## config.mk

```make
export PLATFORM = ihp-sg13g2
export DESIGN_NAME = core_sequencer_flat
export DESIGN_NICKNAME = d
export VERILOG_FILES = /design/src/rtl/core_sequencer_pkg.sv /design/src/rtl/core_sequencer_if.sv /design/src/rtl/core_opclass.sv /design/src/rtl/core_sequencer.sv /design/src/flat_wrapper.sv
export SDC_FILE = /design/constraint.sdc
export NUM_CORES = 1
export LEC_CHECK = 0
export ABC_AREA = 1
export BUFFER_PORTS_ARGS = -buffer_cell sg13g2_buf_2
export CORE_ASPECT_RATIO = 1.2
export CORE_UTILIZATION = 59
export DETAILED_ROUTE_END_ITERATION = 8
export PLACE_DENSITY = 0.85
export SETUP_SLACK_MARGIN = 0.3
export SLEW_MARGIN = 10
export SYNTH_ARGS = -nofsm -noshare
export SYNTH_HDL_FRONTEND = slang
export SYNTH_SLANG_ARGS = --single-unit
```

## constraint.sdc

```tcl
create_clock -name CLK -period 2.93 [get_ports CLK]
set_clock_uncertainty 0.05 [all_clocks]
set_input_delay 0.1465 -clock CLK [delete_from_list [all_inputs] [get_ports CLK]]
set_output_delay 0.1465 -clock CLK [all_outputs]
set_load 0.02 [all_outputs]
```

## src/rtl/core_sequencer_pkg.sv

```systemverilog
// core_sequencer_pkg
//   Shared constants and types for the RV32I multi-cycle sequencer.
//   - OPCODE_* : RV32I major opcodes (instruction[6:0]), the same values the
//                decode stage uses.
//   - SEQ_ST_* : 3-bit state encodings of the sequencer FSM.
//   - op_class_t : per-instruction classification captured in DECODE.
package core_sequencer_pkg;

  localparam logic [6:0] OPCODE_LOAD   = 7'b0000011;
  localparam logic [6:0] OPCODE_STORE  = 7'b0100011;
  localparam logic [6:0] OPCODE_OP     = 7'b0110011;
  localparam logic [6:0] OPCODE_OPIMM  = 7'b0010011;
  localparam logic [6:0] OPCODE_LUI    = 7'b0110111;
  localparam logic [6:0] OPCODE_AUIPC  = 7'b0010111;
  localparam logic [6:0] OPCODE_JAL    = 7'b1101111;
  localparam logic [6:0] OPCODE_JALR   = 7'b1100111;
  localparam logic [6:0] OPCODE_BRANCH = 7'b1100011;
  localparam logic [6:0] OPCODE_FENCE  = 7'b0001111;
  localparam logic [6:0] OPCODE_SYSTEM = 7'b1110011;

  localparam logic [2:0] SEQ_ST_FETCH     = 3'd0;
  localparam logic [2:0] SEQ_ST_DECODE    = 3'd1;
  localparam logic [2:0] SEQ_ST_EXECUTE   = 3'd2;
  localparam logic [2:0] SEQ_ST_MEMORY    = 3'd3;
  localparam logic [2:0] SEQ_ST_WRITEBACK = 3'd4;
  localparam logic [2:0] SEQ_ST_TRAP      = 3'd5;

  typedef enum logic [2:0] {
    ST_FETCH     = SEQ_ST_FETCH,
    ST_DECODE    = SEQ_ST_DECODE,
    ST_EXECUTE   = SEQ_ST_EXECUTE,
    ST_MEMORY    = SEQ_ST_MEMORY,
    ST_WRITEBACK = SEQ_ST_WRITEBACK,
    ST_TRAP      = SEQ_ST_TRAP
  } seq_state_e;

  typedef struct packed {
    logic is_load;
    logic is_store;
    logic writes_rd;
    logic legal;
  } op_class_t;

endpackage

```

## src/rtl/core_sequencer_if.sv

```systemverilog
// core_sequencer_if
//   Instruction- and data-memory request/acknowledge handshake between the
//   sequencer and the memory side.
//   - IMEM_REQ / IMEM_ACK : instruction fetch request / word valid
//   - DMEM_REQ / DMEM_ACK : data access request / access complete
//   - DMEM_WE             : data access is a store (valid with DMEM_REQ)
//   Modports: master = sequencer, slave = memory side.
interface core_sequencer_if;
  logic IMEM_REQ;
  logic IMEM_ACK;
  logic DMEM_REQ;
  logic DMEM_ACK;
  logic DMEM_WE;

  modport master (
    output IMEM_REQ,
    output DMEM_REQ,
    output DMEM_WE,
    input  IMEM_ACK,
    input  DMEM_ACK
  );

  modport slave (
    input  IMEM_REQ,
    input  DMEM_REQ,
    input  DMEM_WE,
    output IMEM_ACK,
    output DMEM_ACK
  );
endinterface

```

## src/rtl/core_opclass.sv

```systemverilog
// core_opclass
//   Combinational RV32I opcode classifier used by the sequencer.
//   Ports:
//     opcode (in, 7)  instruction[6:0]
//     cls    (out)    {is_load, is_store, writes_rd, legal}
//   FENCE and SYSTEM are legal but behave as NOPs (no memory, no rd write).
//   Anything unrecognised is illegal with every other flag clear.
module core_opclass
  import core_sequencer_pkg::*;
(
  input  logic [6:0] opcode,
  output op_class_t  cls
);

  always_comb begin
    cls = '0;
    case (opcode)
      OPCODE_LOAD: begin
        cls.is_load   = 1'b1;
        cls.writes_rd = 1'b1;
        cls.legal     = 1'b1;
      end
      OPCODE_STORE: begin
        cls.is_store = 1'b1;
        cls.legal    = 1'b1;
      end
      OPCODE_OP, OPCODE_OPIMM, OPCODE_LUI, OPCODE_AUIPC,
      OPCODE_JAL, OPCODE_JALR: begin
        cls.writes_rd = 1'b1;
        cls.legal     = 1'b1;
      end
      OPCODE_BRANCH, OPCODE_FENCE, OPCODE_SYSTEM: begin
        cls.legal = 1'b1;
      end
      default: cls = '0;
    endcase
  end

endmodule

```

## src/rtl/core_sequencer.sv

```systemverilog
// core_sequencer
//   Multi-cycle control FSM for the RV32I core: FETCH -> DECODE -> EXECUTE
//   -> [MEMORY] -> WRITEBACK, one-cycle phase strobes to the stage blocks,
//   memory handshakes and a retired-instruction counter.
//   Optional feature macro: CORE_TRAP_EN (illegal opcode -> sticky TRAP
//   state; when undefined an illegal opcode retires as a NOP).
//   Ports:
//     CLK          in   core clock (rising edge)
//     NRST         in   synchronous active-low reset; forces outputs to 0
//     OPCODE       in   7  instruction[6:0], sampled in DECODE only
//     mem          master modport of core_sequencer_if (IMEM/DMEM handshake)
//     C_FETCH .. C_WRITEBACK  out  one-cycle phase strobes
//     REG_WE       out  register-file write enable (with C_WRITEBACK)
//     PC_UPDATE    out  PC load enable (with C_WRITEBACK)
//     TRAP         out  illegal-opcode trap indication
//     INSTRET      out  32  retired-instruction count
module core_sequencer
  import core_sequencer_pkg::*;
(
  input  logic                    CLK,
  input  logic                    NRST,
  input  logic [6:0]              OPCODE,
  core_sequencer_if.master        mem,
  output logic                    C_FETCH,
  output logic                    C_DECODE,
  output logic                    C_EXECUTE,
  output logic                    C_MEMORY,
  output logic                    C_WRITEBACK,
  output logic                    REG_WE,
  output logic                    PC_UPDATE,
  output logic                    TRAP,
  output logic [31:0]             INSTRET
);

  seq_state_e  state;
  op_class_t   cls_dec;
  op_class_t   cls_q;
  logic [31:0] instret_q;

  core_opclass u_opclass (
    .opcode (OPCODE),
    .cls    (cls_dec)
  );

  // State register, captured classification and retire counter
  always_ff @(posedge CLK) begin
    if (!NRST) begin
      state     <= ST_FETCH;
      cls_q     <= '0;
      instret_q <= '0;
    end else begin
      case (state)
        ST_FETCH: begin
          if (mem.IMEM_ACK) state <= ST_DECODE;
        end
        ST_DECODE: begin
          cls_q <= cls_dec;
`ifdef CORE_TRAP_EN
          if (!cls_dec.legal) state <= ST_TRAP;
          else                state <= ST_EXECUTE;
`else
          state <= ST_EXECUTE;
`endif
        end
        ST_EXECUTE: begin
          state <= (cls_q.is_load || cls_q.is_store) ? ST_MEMORY : ST_WRITEBACK;
        end
        ST_MEMORY: begin
          if (mem.DMEM_ACK) state <= ST_WRITEBACK;
        end
        ST_WRITEBACK: begin
          instret_q <= instret_q + 32'd1;
          state     <= ST_FETCH;
        end
`ifdef CORE_TRAP_EN
        ST_TRAP: state <= ST_TRAP;  // sticky until reset
`endif
        default: state <= ST_FETCH;
      endcase
    end
  end

  // Output decode: Moore from state, except C_FETCH / C_MEMORY which are
  // gated by the acknowledge. Everything is held low while NRST is low so a
  // pending request drops in the very cycle reset is asserted.
  always_comb begin
    mem.IMEM_REQ = 1'b0;
    mem.DMEM_REQ = 1'b0;
    mem.DMEM_WE  = 1'b0;
    C_FETCH      = 1'b0;
    C_DECODE     = 1'b0;
    C_EXECUTE    = 1'b0;
    C_MEMORY     = 1'b0;
    C_WRITEBACK  = 1'b0;
    REG_WE       = 1'b0;
    PC_UPDATE    = 1'b0;
    TRAP         = 1'b0;
    if (NRST) begin
      case (state)
        ST_FETCH: begin
          mem.IMEM_REQ = 1'b1;
          C_FETCH      = mem.IMEM_ACK;
        end
        ST_DECODE:  C_DECODE  = 1'b1;
        ST_EXECUTE: C_EXECUTE = 1'b1;
        ST_MEMORY: begin
          mem.DMEM_REQ = 1'b1;
          mem.DMEM_WE  = cls_q.is_store;
          C_MEMORY     = mem.DMEM_ACK;
        end
        ST_WRITEBACK: begin
          C_WRITEBACK = 1'b1;
          PC_UPDATE   = 1'b1;
          // illegal opcodes retiring as NOPs never write rd
          REG_WE      = cls_q.writes_rd & cls_q.legal;
        end
`ifdef CORE_TRAP_EN
        ST_TRAP: TRAP = 1'b1;
`endif
        default: ;
      endcase
    end
  end

  assign INSTRET = NRST ? instret_q : 32'd0;

endmodule

```

## src/flat_wrapper.sv

```systemverilog
// flat-port wrapper written by rule: the top's interface ports become plain ports
module core_sequencer_flat import core_sequencer_pkg::*;
  (CLK, NRST, OPCODE, C_FETCH, C_DECODE, C_EXECUTE, C_MEMORY, C_WRITEBACK, REG_WE, PC_UPDATE, TRAP, INSTRET, mem_IMEM_REQ, mem_DMEM_REQ, mem_DMEM_WE, mem_IMEM_ACK, mem_DMEM_ACK);
  core_sequencer_if mem_i ();
  input  logic CLK;
  input  logic NRST;
  input  logic [6:0] OPCODE;
  output logic C_FETCH;
  output logic C_DECODE;
  output logic C_EXECUTE;
  output logic C_MEMORY;
  output logic C_WRITEBACK;
  output logic REG_WE;
  output logic PC_UPDATE;
  output logic TRAP;
  output logic [31:0] INSTRET;
  output wire logic [$bits(mem_i.IMEM_REQ)-1:0] mem_IMEM_REQ;
  output wire logic [$bits(mem_i.DMEM_REQ)-1:0] mem_DMEM_REQ;
  output wire logic [$bits(mem_i.DMEM_WE)-1:0] mem_DMEM_WE;
  input wire logic [$bits(mem_i.IMEM_ACK)-1:0] mem_IMEM_ACK;
  input wire logic [$bits(mem_i.DMEM_ACK)-1:0] mem_DMEM_ACK;
  assign mem_IMEM_REQ = mem_i.IMEM_REQ;
  assign mem_DMEM_REQ = mem_i.DMEM_REQ;
  assign mem_DMEM_WE = mem_i.DMEM_WE;
  assign mem_i.IMEM_ACK = mem_IMEM_ACK;
  assign mem_i.DMEM_ACK = mem_DMEM_ACK;
  core_sequencer u_core (.CLK(CLK), .NRST(NRST), .OPCODE(OPCODE), .mem(mem_i), .C_FETCH(C_FETCH), .C_DECODE(C_DECODE), .C_EXECUTE(C_EXECUTE), .C_MEMORY(C_MEMORY), .C_WRITEBACK(C_WRITEBACK), .REG_WE(REG_WE), .PC_UPDATE(PC_UPDATE), .TRAP(TRAP), .INSTRET(INSTRET));
endmodule
```

* Word level (Yosys, flattened, before mapping) *
Cells that the tools add are included.

word-level totals
  memories kept = 0
  logic and storage cells = 57
  ROM bits = 0
  memory bits (writable) = 0
  latch bits = 0
  register bits = 39
  output and inout port bits = 43
  bits of input ports = 11

cells by class
  bitwise gates (word level) = 1
  mux-type cells = 27
  add/sub/neg operators = 1
  equal/unequal tests = 17
  order comparisons = 0
  reduce and logical (&&, ||, !) cells = 5
  shifts and indexed selects = 0
  divide/modulo/power cells = 0
  $mul = 0

operator list
  cell                                                 number
  adder 32 x 1 -> 32 bit, second input constant        1
  two-way mux 32 bit                                   1
  equality test 7 bit, second input constant           4
  two-way mux 1 bit                                    22
  equality test 7 x 6 -> 1 bit, second input constant  3
  equality test 7 x 5 -> 1 bit, second input constant  2
  one-hot mux 3 bit (4 select lines)                   1
  OR reduction 11 bit                                  1
  two-way mux 3 bit                                    3
  equality test 7 x 2 -> 1 bit, second input constant  1
  equality test 7 x 4 -> 1 bit, second input constant  1
  OR reduction 7 bit                                   1
  equality test 3 x 2 -> 1 bit, second input constant  2
  inequality test 2 bit, second input constant         2
  equality test 3 x 1 -> 1 bit, second input constant  1
  equality test 3 bit, second input constant           1
  zero test 3 bit                                      1
  AND reduction 2 bit                                  1
  AND 1 bit                                            1
  logical OR 1 bit                                     1

* Depth between registers and ports, before layout *
Gate-level depths: netlist of the first run.

  depth after elaboration = 3
  mapped depth = 13
  gate-level depth less buffers = 13

* Modules after synthesis *
From an unflattened synthesis of the first run, not the netlist that was laid out.

unflattened totals
  cells, all modules = 314
  area total of the unflattened synthesis = 4,035.2 um2

by module, submodules not included
  module          area each (um2)  sequential area each (um2)  cells each  times used
  core_sequencer  3,833.8          1,910.6                     289         1
  core_opclass    201.4            0.0                         25          1

* Least setup slack after synthesis of the first run *
OpenSTA, ideal clock, no wires.

  path kind = reg-to-reg
  start = register u_core.state[0]
  end = register u_core.instret_q[28]
  slack = 1.614 ns
  stages on the path, launching flop included = 11
  data required time = 2.760 ns
  data arrival time = 1.147 ns
  setup time = 0.120 ns
  buffers on the path = 0
  period minus slack after synthesis = 1.316 ns
  path through = dfrbpq_1 nor2_2 nand2_2 nor2_2 nand2_2 nor3_2 nand4_1 nor3_2 nand3_1 nand2b_2 nor2b_2

on the way
  longest elaborated chain between the ends = 1

RTL lines
  item                      line                  text
  start: declaration        core_sequencer.sv:35  seq_state_e state;
  start signal: assignment  core_sequencer.sv:66  state <= (cls_q.is_load || cls_q.is_store) ? ST_MEMORY : ST_WRITEBACK;
  equality test 3 bit       core_sequencer.sv:52  case (state)
  end signal: assignment    core_sequencer.sv:72  instret_q <= instret_q + 32'd1;
  end: declaration          core_sequencer.sv:38  logic [31:0] instret_q;

No other way between the ends.
A chain may end at the register's enable or synchronous reset.

* Final worst setup path of the first run *
Same ends and word-level chain as after synthesis.

==> results of run 1 <==
## state kept, by name, summed over array words and instances, names as in the netlist
register and count:
u_core.state 3, u_core.instret_q 32, u_core.cls_q 4
## routing by layer
metal | global-route usage [%] | wire [um]
Metal2 | 22.79 | 4226
Metal4 | 0 | 255
Metal5 | 0 | 0
Metal3 | 9.698 | 2658
## logic make-up (layout without fill, tap and decap cells)
family / Yosys count / count (layout) / synth area share, %
flip-flops: 39 / 39 / 47.86
other: 2 / 40 / 0.3636
AO/OA/AOI/OAI: 25 / 25 / 5.999
AND/OR/NAND/NOR: 161 / 161 / 34.14
buffers and inverters: 82 / 144 / 11.64
## worst paths after layout
kind	startpoint	end	slack, ps	cells past startpoint
worst max-delay path	u_core.state[0]	u_core.instret_q[28]	1390	10
worst min-delay path	OPCODE[5]	u_core.cls_q[2]	80	3
worst max register to register	u_core.state[0]	u_core.instret_q[28]	1390	10
worst min register to register	u_core.instret_q[31]	u_core.instret_q[31]	250	1
## worst register-to-register path: stages (launching register included)
cell,delay [ps]
sg13g2_dfrbpq_1,210
sg13g2_nor2_2,70
sg13g2_nand2_2,70
sg13g2_nor2_2,120
sg13g2_nand2_2,100
sg13g2_nor3_2,140
sg13g2_nand4_1,180
sg13g2_nor3_2,180
sg13g2_nand3_1,160
sg13g2_nand2b_2,50
sg13g2_nor2b_2,100
## through the flow
step	area, um^2	hold slack, ps	power (uW)
4_1_cts	4875	75.09	1066
6_report	4875	83.10	1059
5_1_grt	4875	75.07	1096
3_5_place_dp	4739	240.0	839.6
2_1_floorplan	4267	211.3	812.9
3_3_place_gp	4739	227.9	837.1
## cells in the final DEF, fill, tap and decap left out, drive strengths merged
cell type  count
nor2b          4
nor2          37
nor4           1
inv           73
nand3          8
nand4          6
and3           3
a21oi         15
nor3          35
tiehi         39
and2           5
nand2b         4
buf           71
tielo          1
a22oi          1
nand2         58
o21ai          7
dfrbpq        39
a221oi         2
## final cells by class
cell class              instances  area (um^2)  area share (%)
clock inverters                 1        5.443          0.1116
multi-input cells             186         1602           32.86
inverters                      72        391.9           8.039
clock buffers                   9        130.6           2.680
flip-flops and latches         39         1911           39.19
repair buffers                 62        544.3           11.16
tie cells                      40        290.3           5.955
## power by group through the flow
stage | clock network [uW] | logic (uW) | registers (uW)
global route | 253 | 91.0 | 752
detailed placement | 0 | 79.9 | 760
finish | 228 | 80.7 | 751
CTS | 234 | 80.4 | 751
global placement | 0 | 78.3 | 759
floorplan | 0 | 55.3 | 758
==> summary.txt, run 1 <==
Synthesis
  – Gate Count Post-Synth: 309
  – Most used standard cells in the synthesized netlist: 72 x sg13g2_inv_1, 56 x sg13g2_nand2_1, 39 x sg13g2_dfrbpq_1
  – Seq/Total Area, Yosys: 47.86%
  – Avg Synthesized Cell Area: 12.92 um^2
  – Cell taking the most area after synthesis: sg13g2_dfrbpq_1
  – Most used standard cell by instance count after synthesis: sg13g2_inv_1
  – Count of yosys warnings during synthesis: 1
  – Most used flip-flop cell after synthesis: sg13g2_dfrbpq_1
  – Synth area leaders: sg13g2_dfrbpq_1 48%, sg13g2_nand2_1 10%, sg13g2_inv_1 9.8%, sg13g2_nor3_1 7.5%, sg13g2_nor2_1 6.0%
  – Count of distinct cell types in the synthesized netlist: 24
  – Flop and latch count out of synthesis: 39
  – Share of Yosys cell area claimed by the top area cell type: approximately 48%
  – Mapped cell area: 3992 um^2

Power
  – Net switching fraction of the power: 16.72%
  – Internal Dissipation: 882.1 uW
  – Comb power frac: 7.6%
  – Clock Power Share: 21.5%
  – Sw power: about 180 uW
  – Static Leakage: 0.1171 uW
  – Relative contribution of sequential cells to total power: 70.9%
  – Power density of the placed cells: roughly 220 nW/um^2
  – Max IR drop VDD: 2936 uV

Floorplanning
  – I/O pin count: between 50 and 60
  – Die width: roughly 110 um
  – Placeable core area: 6468 um^2
  – Die area: 13,770 um^2
  – Tapcells: 0
  – Chip Height: 125.1 um
  – Initial core utilization: slightly above 60%
  – Row count: 23

Placement
  – Global placement routability congestion: ~0.51
  – Setup slack after placement: 1404 ps
  – Buffers on Ports: 52
  – Estimated wirelength of the detail-placed design: 5913 um
  – # placed instances: approximately 400

Drt
  – Remaining number of nets flagged by the antenna check after routing: 0
  – Total length of routed wires: 7140 um
  – Routed via count: 2,067
  – Post-detailed-route DRC marker count: 0
  – Vias per std cell: 5.054
  – First-pass DRT Iterations: 4
  – DRC violation total after the first TritonRoute iteration: 122
  – Post-DR wirelength/cell: approximately 17 um

Setup path
  – Slowest cell on the critical path: sg13g2_dfrbpq_1
  – Critical path capture point type: flip-flop
  – Cell type group with the largest total delay on the critical path: simple AND/OR/NAND/NOR gates
  – Critical path fanouts, max: 6
  – Critical path cell sequence: nor2_2 -> nand2_2 -> nor2_2 -> nand2_2 -> nor3_2 -> nand4_1 -> nor3_2 -> nand3_1 -> nand2b_2 -> nor2b_2
  – Type of element launching the critical path: flip-flop
  – Bufs and invs on worst path: 0
  – Setup CP Type: flip-flop to flip-flop
  – Largest stage delay on the critical path: 210 ps
  – Required time of the critical path: between 2000 and 3000 ps
  – Crit path arrival time: 1600 ps

STA
  – Number of max-fanout violations in the final report: 0
  – Final number of setup-violating endpoints: 0
  – Headroom to the max-slew limit: 78.73%
  – Accumulated negative setup slack: 0 ps
  – Setup repair after global routing missed its margin: no
  – Pins over their slew limit: 0
  – Final critical-path required period: ~1500 ps
  – Final period utilization: a little over half
  – Worst Max-Slew Pin Slew: 533.3 ps
  – Setup slack after layout: 1385 ps
  – Final hold violations: 0
  – Maximum clock frequency: 647.4 MHz

Global route
  – Total global routing track utilization: 7.670%
  – Vias in the first global route: 1,969
  – Total grt overflow: 0
  – First-pass GRT wire length: 11,690 um
  – Maximum number of pins on one net before global-route repair: 9
  – Antenna violations before repair: 0

CTS
  – CTS tree: done
  – CTS sink cnt: 39
  – Bufs on Longest Clock Path: 2
  – CTS H-tree depth: 3
  – Cts hold-fix bufs: 0
  – Setup Fix Bufs, Post-CTS: 0
  – Clk Latency, worst-skew pair: ~230 ps
  – CTS-repair resized insts: 0
  – Cell at the root of the clock tree: sg13g2_buf_4
  – CTS clk-pin slew, worst paths: 40 ps
  – Total CTS buffers: 9

Cells and area
  – Growth of design area from synthesis to finish: 22.14%
  – Layout Nets: 421
  – Layout filler cell count: 322
  – Final cell count without fillers: 409
  – Inserted Diodes: 0
  – Layout cell share with drive strength beyond 1: 17.60%
  – Core Util, Final: 75.37%

Outcome
  – Result of the run: finished, final reports clean

Worst hold path
  – Type of the most critical hold path: primary input to flip-flop

Run
  – Maximum Capacitance Violations: 0
Note: power is estimated with default switching activity, not from simulation.
==> inputs of run 2 (changes only) <==
--- a/config.mk
+++ b/config.mk
@@ -8,9 +8,9 @@
 export ABC_AREA = 1
 export BUFFER_PORTS_ARGS = -buffer_cell sg13g2_buf_2
 export CORE_ASPECT_RATIO = 1.2
-export CORE_UTILIZATION = 59
+export CORE_UTILIZATION = 49
 export DETAILED_ROUTE_END_ITERATION = 8
-export PLACE_DENSITY = 0.85
+export PLACE_DENSITY = 0.75
 export SETUP_SLACK_MARGIN = 0.3
 export SLEW_MARGIN = 10
 export SYNTH_ARGS = -nofsm -noshare
==> constraint.sdc (replaced) <==
create_clock -name CLK -period 1.2 [get_ports CLK]
set_clock_uncertainty 0.05 [all_clocks]
set_input_delay 0.06 -clock CLK [delete_from_list [all_inputs] [get_ports CLK]]
set_output_delay 0.06 -clock CLK [all_outputs]
set_load 0.02 [all_outputs]
==> run 2 against run 1 <==
  * The flow now finishes with violations (negative setup slack)
  * Global-route usage decreased by 0.29 points
  * Cell area increased by 29%
  * Sequential power increased by 140%
  * Worst hold slack got worse by 62 ps
  * Total power increased to 2.7 times the previous value
  * Via count increased by 19%
  * Cell count increased by 23%
  * Maximum frequency increased by 12%
  * Critical path depth unchanged
  * Clock power increased to 2.7 times the previous value
  * Routed wire length increased by 27%
  * Highest routed layer unchanged
==> summary.txt, run 2 (same netlist as run 1, synthesis figures left out) <==
Outcome
  – Result of the run: finished with violations
  – Failing checks: negative setup slack

Worst hold path
  – Hold path startpoint: OPCODE[4]
  – Type of the most critical hold path: primary input to flip-flop
  – WHS Path Cells: 4 (+1)
  – Endpoint of the worst hold path: u_core.cls_q[2]

Run
  – Maximum Capacitance Violations: 0 (unchanged)

Setup path
  – Critical path capture point type: flip-flop
  – Bufs and invs on worst path: 1 (+1)
  – Worst reg2reg path startpoint: u_core.instret_q[5]
  – FF-to-FF setup slack: -180 ps (-1560 ps)
  – Cells on worst reg2reg path: 10 (unchanged)
  – Slowest cell on the critical path: sg13g2_dfrbpq_1
  – Largest stage delay on the critical path: 190 ps (-20 ps)
  – Critical path cell sequence: nand3_1 -> nor2b_1 -> nand2_2 -> nor3_2 -> nand4_1 -> nor3_2 -> buf_1 -> nand4_1 -> nand2_1 -> nor2b_2
  – Required time of the critical path: 1270 ps (-1710 ps)
  – Setup CP Type: flip-flop to flip-flop
  – Worst flop-to-flop path endpoint: u_core.instret_q[28]
  – Cell type group with the largest total delay on the critical path: simple AND/OR/NAND/NOR gates
  – Type of element launching the critical path: flip-flop
  – Critical path fanouts, max: 4 (-2)
  – Crit path arrival time: 1440 ps (-160 ps)

Global route
  – Vias in the first global route: 2,266 (+15%)
  – Total global routing track utilization: 7.378% (-0.29 points)
  – Maximum number of pins on one net before global-route repair: 9 (unchanged)
  – Total grt overflow: 0 (unchanged)
  – First-pass GRT wire length: 13,200 um (+13%)
  – Antenna violations before repair: 0 (unchanged)

STA
  – Setup repair after global routing missed its margin: yes
  – Headroom to the max-slew limit: 90.69% (+12 points)
  – Pins over their slew limit: 0 (unchanged)
  – Accumulated negative setup slack: -2027 ps (-2027 ps)
  – Number of max-fanout violations in the final report: 0 (unchanged)
  – Setup slack after layout: -175.2 ps (-1560 ps)
  – Final period utilization: 114.6% (+62 points)
  – Final number of setup-violating endpoints: 27 (+27)
  – Worst Max-Slew Pin Slew: 233.4 ps (-299.9 ps)
  – Final critical-path required period: 1375 ps (-169.5 ps)
  – Worst hold margin: 20.66 ps (-62.43 ps)
  – Maximum clock frequency: 727.2 MHz (+12%)
  – Final hold violations: 0 (unchanged)

Placement
  – Buffers on Ports: 52 (unchanged)
  – Global placement routability congestion: 0.5243 (+3.7%)
  – Post-DP Area: 5138 um^2 (+8.4%)
  – Estimated wirelength of the detail-placed design: 5945 um (+0.54%)
  – Setup slack after placement: -123.7 ps (-1527 ps)

Drt
  – Vias per std cell: 4.893 (-3.2%)
  – Routed via count: 2,461 (+19%)
  – DRC violation total after the first TritonRoute iteration: 170 (+39%)
  – Metal4 WL: 413 um (+62%)
  – WL Metal3: 3431 um (+29%)
  – Total length of routed wires: 9074 um (+27%)
  – Remaining number of nets flagged by the antenna check after routing: 0 (unchanged)
  – Post-detailed-route DRC marker count: 0 (unchanged)
  – Routed length on Metal2: 5228 um (+24%)
  – First-pass DRT Iterations: 5 (+1)
  – Post-DR wirelength/cell: 18.04 um (+3.3%)

Power
  – Static Leakage: 0.1433 uW (+22%)
  – Max IR drop VDD: 8554 uV (+190%)
  – Power density of the placed cells: 455.9 nW/um^2 (+110%)

CTS
  – Clk Latency, worst-skew pair: 220 ps (about the same)
  – CTS sink cnt: 39 (unchanged)
  – Cell at the root of the clock tree: sg13g2_buf_4
  – CTS tree: done
  – CTS clk-pin slew, worst paths: 50 ps (about the same)
  – CTS H-tree depth: 3 (unchanged)
  – Total CTS buffers: 9 (unchanged)
  – Bufs on Longest Clock Path: 2 (unchanged)

Floorplanning
  – Die area: 15,720 um^2 (+14%)
  – Tapcells: 0 (unchanged)
  – Initial core utilization: 51.46% (-10 points)
  – Placeable core area: 7757 um^2 (+20%)
  – Die width: 117.4 um (+6.6%)
  – Row count: 25 (+8.7%)
  – Chip Height: 133.9 um (+7.0%)
  – I/O pin count: 54 (unchanged)

Cells and area
  – Reg with most FFs: u_core.instret_q
  – Registers with the most flip-flops: u_core.instret_q: 32 flops, u_core.cls_q: 4 flops, u_core.state: 3 flops
  – Post-route design area: 6292 um^2 (+29%)
  – Growth of design area from synthesis to finish: 57.64%
  – Layout Nets: 510 (+21%)
  – Layout cell share with drive strength beyond 1: 36.78% (+19 points)
  – Largest register FFs: 32 (unchanged)
  – Core Util, Final: 81.12% (+5.8 points)
  – Inserted Diodes: 0 (unchanged)
  – Most frequent standard cell in the layout excluding fill and tap cells: sg13g2_buf_2
  – Commonest cells after routing, fill and taps aside: 68 x sg13g2_buf_2, 67 x sg13g2_buf_1, 55 x sg13g2_inv_1
[run 2: cell types whose count changed in the layout (fill, tap and decap cells not counted), moves of 5 or more]
cell	before	now
sg13g2_buf_1	10	67
sg13g2_buf_2	52	68
sg13g2_buf_8	0	17
sg13g2_dfrbpq_1	39	34
sg13g2_dfrbpq_2	0	5
sg13g2_inv_1	73	55
sg13g2_inv_2	0	14
sg13g2_nand2_1	56	45
sg13g2_nand2_2	2	13
sg13g2_nor2_1	33	16
sg13g2_nor2_2	4	21
sg13g2_nor3_1	33	13
sg13g2_nor3_2	2	22
[run 2: cell type report]
cell class                 instances  area [um^2]
fill                             300         1464
sequential                        39         1920
clock inverter                     1        5.443
timing repair buffer             151         1591
inverter                          72        439.1
clock buffer                      14        166.9
multi-input combinational        186         1880
tie                               40        290.3
[run 2: timing repair]
action,in CTS,in global routing
endpoints found under the hold margin,1,2
hold buffers,1,1
resized for setup,51,75
endpoints found under the setup margin,50,63
pin swaps,14,27
setup buffers,19,18
cloned,0,0
[run 2: metal layers]
layer / global-route usage (%) / vias to the layer above / part of all wire (%)
Metal4: 0 / 0 / 4.6
Metal5: 0 / - / 0
Metal2: 20.37 / 1056 / 58
Metal3: 10.50 / 77 / 38
Metal1: - / 1328 / -
[run 2: worst max path at each step]
stage / startpoint / endpoint / slack (ps) / depth (start not counted)
2_1_floorplan: u_core.state[0] / u_core.instret_q[28] / -110 / 10
3_3_place_gp: u_core.instret_q[5] / u_core.instret_q[28] / -100 / 9
3_5_place_dp: u_core.instret_q[9] / u_core.instret_q[30] / -120 / 11
4_1_cts: u_core.instret_q[5] / u_core.instret_q[28] / -110 / 9
5_1_grt: u_core.instret_q[4] / u_core.instret_q[28] / -290 / 10
6_report: u_core.instret_q[5] / u_core.instret_q[28] / -180 / 10
[run 2: metrics by stage]
step	std cells	total power (uW)
after global placement	449	2055
after global routing	503	2968
after detailed placement	449	2058
after CTS	484	2780
after floorplan	347	1989
final	503	2868
[run 2: power by group]
part           switching, uW  total [uW]  internal (uW)
Sequential              17.4        1830           1820
Combinational            218         410            191
Clock                    302         626            324
[run 2: worst register-to-register path, stage by stage, from the launching register on]
cell and delay, ps:
sg13g2_dfrbpq_1 190, sg13g2_nand3_1 110, sg13g2_nor2b_1 110, sg13g2_nand2_2 90, sg13g2_nor3_2 110, sg13g2_nand4_1 180, sg13g2_nor3_2 140, sg13g2_buf_1 110
sg13g2_nand4_1 90, sg13g2_nand2_1 70, sg13g2_nor2b_2 30
==> inputs of run 3 (changes only) <==
--- a/config.mk
+++ b/config.mk
@@ -8,10 +8,11 @@
 export ABC_AREA = 1
 export BUFFER_PORTS_ARGS = -buffer_cell sg13g2_buf_2
 export CORE_ASPECT_RATIO = 1.2
-export CORE_UTILIZATION = 49
+export CORE_UTILIZATION = 59
 export DETAILED_ROUTE_END_ITERATION = 8
-export PLACE_DENSITY = 0.75
+export PLACE_DENSITY = 0.85
 export SETUP_SLACK_MARGIN = 0.3
+export SKIP_LAST_GASP = 1
 export SLEW_MARGIN = 10
 export SYNTH_ARGS = -nofsm -noshare
 export SYNTH_HDL_FRONTEND = slang
==> constraint.sdc (replaced) <==
create_clock -name CLK -period 1.6 [get_ports CLK]
set_clock_uncertainty 0.05 [all_clocks]
set_input_delay 0.08 -clock CLK [delete_from_list [all_inputs] [get_ports CLK]]
set_output_delay 0.08 -clock CLK [all_outputs]
set_load 0.02 [all_outputs]
==> run 3 against run 2 <==
  * The run now ends clean
  * Combinational power down 60%
  * Maximum frequency fell by 7.2%
  * Die area down 12%
  * Setup slack improved by 290 ps
  * Clock power fell by 32%
  * Worst hold slack better by 4.1 ps
  * Critical path type unchanged
  * Critical endpoint unchanged
  * Largest power group unchanged
==> summary.txt, run 3 (same netlist as run 1, synthesis figures left out) <==
Outcome
  – Result of the run: finished, final reports clean

STA
  – Headroom to the max-slew limit: 92.04% (+1.3 points)
  – Maximum clock frequency: 674.8 MHz (-7.2%)
  – Final critical-path required period: 1482 ps (+106.8 ps)
  – Final period utilization: 92.62% (-22 points)
  – Setup repair after global routing missed its margin: yes
  – Final hold violations: 0 (unchanged)
  – Setup slack after layout: 118.1 ps (+293.2 ps)
  – Worst Max-Slew Pin Slew: 199.6 ps (-33.82 ps)
  – Number of max-fanout violations in the final report: 0 (unchanged)
  – Accumulated negative setup slack: 0 ps (+2027 ps)
  – Pins over their slew limit: 0 (unchanged)
  – Final number of setup-violating endpoints: 0 (-100%)

Setup path
  – Critical path fanouts, max: 4 (unchanged)
  – Type of element launching the critical path: flip-flop
  – Largest stage delay on the critical path: 230 ps (+40 ps)
  – Worst reg2reg path startpoint: u_core.instret_q[9]
  – Crit path arrival time: 1540 ps (+100 ps)
  – Slowest cell on the critical path: sg13g2_dfrbpq_1
  – Most prevalent standard cell on the critical path: sg13g2_nor3_2
  – Setup CP Type: flip-flop to flip-flop
  – FF-to-FF setup slack: 120 ps (+290 ps)
  – Critical path capture point type: flip-flop
  – Required time of the critical path: 1660 ps (+390 ps)
  – Critical path cell sequence: nand2_2 -> nor2_1 -> nand2b_1 -> nor3_2 -> nand4_1 -> nor3_2 -> nand3_1 -> nand2b_2 -> nor2b_2
  – Startpoint of the most critical setup path: u_core.instret_q[9]

CTS
  – CTS H-tree depth: 3 (unchanged)
  – Total CTS buffers: 9 (unchanged)
  – CTS clk-pin slew, worst paths: 40 ps (about the same)
  – Bufs on Longest Clock Path: 2 (unchanged)
  – Clk Latency, worst-skew pair: 220 ps (about the same)
  – Cts hold-fix bufs: 0 (-1)
  – CTS tree: done
  – CTS sink cnt: 39 (unchanged)
  – Cell at the root of the clock tree: sg13g2_buf_4

Drt
  – Post-DR wirelength/cell: 20.30 um (+13%)
  – Total length of routed wires: 9318 um (+2.7%)
  – Vias per std cell: 5.327 (+8.9%)
  – First-pass DRT Iterations: 5 (unchanged)
  – Routed via count: 2,445 (-0.65%)
  – Remaining number of nets flagged by the antenna check after routing: 0 (unchanged)
  – Post-detailed-route DRC marker count: 0 (unchanged)
  – DRC violation total after the first TritonRoute iteration: 219 (+29%)

Placement
  – Setup slack after placement: 133.8 ps (+257.6 ps)
  – Post-DP Area: 4768 um^2 (-7.2%)
  – Global placement routability congestion: 0.5380 (+2.6%)
  – # placed instances: 403 (-10%)
  – Buffers on Ports: 52 (unchanged)
  – Estimated wirelength of the detail-placed design: 6070 um (+2.1%)

Cells and area
  – Layout filler cell count: 255 (-15%)
  – Post-route design area: 5452 um^2 (-13%)
  – Growth of design area from synthesis to finish: 36.59%
  – Layout cell share with drive strength beyond 1: 28.10% (-8.7 points)
  – Layout Nets: 471 (-7.6%)
  – Most frequent standard cell in the layout excluding fill and tap cells: sg13g2_inv_1
  – Commonest cells after routing, fill and taps aside: 66 x sg13g2_inv_1, 63 x sg13g2_buf_2, 48 x sg13g2_nand2_1, 48 x sg13g2_buf_1, 39 x sg13g2_tiehi
  – Registers with the most flip-flops: u_core.instret_q: 32 flops, u_core.cls_q: 4 flops, u_core.state: 3 flops
  – Reg with most FFs: u_core.instret_q
  – Inserted Diodes: 0 (unchanged)
  – Final cell count without fillers: 459 (-8.7%)
  – Largest register FFs: 32 (unchanged)

Floorplanning
  – Die area: 13,770 um^2 (-12%)
  – Initial core utilization: 61.71% (+10 points)
  – Tapcells: 0 (unchanged)
  – Chip Height: 125.1 um (-6.5%)
  – I/O pin count: 54 (unchanged)
  – Placeable core area: 6468 um^2 (-17%)
  – Row count: 23 (-8.0%)
  – Die width: 110.1 um (-6.2%)

Global route
  – Antenna violations before repair: 0 (unchanged)
  – Vias in the first global route: 2,163 (-4.5%)
  – Total grt overflow: 0 (unchanged)
  – Total global routing track utilization: 8.525% (+1.1 points)
  – Maximum number of pins on one net before global-route repair: 9 (unchanged)
  – First-pass GRT wire length: 13,150 um (-0.43%)

Power
  – Total chip power: 1968 uW (-31%)
  – Max IR drop VDD: 5474 uV (-36%)
  – Static Leakage: 0.09832 uW (-31%)
  – Power density of the placed cells: 360.9 nW/um^2 (-21%)

Worst hold path
  – Type of the most critical hold path: primary input to flip-flop
  – Hold path startpoint: OPCODE[5]

Run
  – Maximum Capacitance Violations: 0 (unchanged)
[run 3: cell count changes in the layout (fill, tap and decap cells not counted), sizes merged]
cell,previous run,this run
buf,163,121
dlygate4sd3,2,0
[run 3: final timing paths]
path,endpoint,cells after the start
max,u_core.instret_q[28],9
min,u_core.cls_q[2],3
max reg2reg,u_core.instret_q[28],9
min reg2reg,u_core.instret_q[6],2
[run 3: worst max-delay path: cells and delay by family, from the launching register on]
family,cells,cell delay (ps)
DFF,1,230
and+or+nand+nor,9,1090
[run 3: metal layers]
| layer | GRT usage, % | routed length, um | vias to the layer above |
|---|---|---|---|
| Metal5 | 0 | 47 | - |
| Metal4 | 0.1053 | 939 | 4 |
| Metal3 | 11.10 | 3143 | 164 |
| Metal2 | 24.79 | 5188 | 1037 |
| Metal1 | - | - | 1240 |
[run 3: per-stage QoR]
stage	hold slack, ps	utilization [%]
4_1_cts	13.78	78.99
6_report	24.77	84.29
5_1_grt	12.37	84.29
3_3_place_gp	238.4	73.72
3_5_place_dp	240.0	73.72
2_1_floorplan	144.8	-
[run 3: layout make-up]
class | instances | area (um^2) | share of cell area, %
clock buffer | 9 | 130.6 | 2.396
timing repair buffer | 112 | 943.5 | 17.30
inverter | 72 | 404.6 | 7.421
tie | 40 | 290.3 | 5.324
multi-input combinational | 186 | 1755 | 32.18
clock inverter | 1 | 5.443 | 0.09983
sequential | 39 | 1923 | 35.27
[run 3: where the power goes]
group | total [uW] | internal [uW] | switching, uW
logic | 166 | 53.8 | 112
clock network | 426 | 208 | 218
registers | 1380 | 1360 | 13.4
[run 3: what timing repair did]
action | 4_1_cts | 5_1_grt
gates resized for setup | 13 | 44
endpoints found under the setup margin | 15 | 24
setup buffers | 22 | 24
pin swaps | 10 | 22
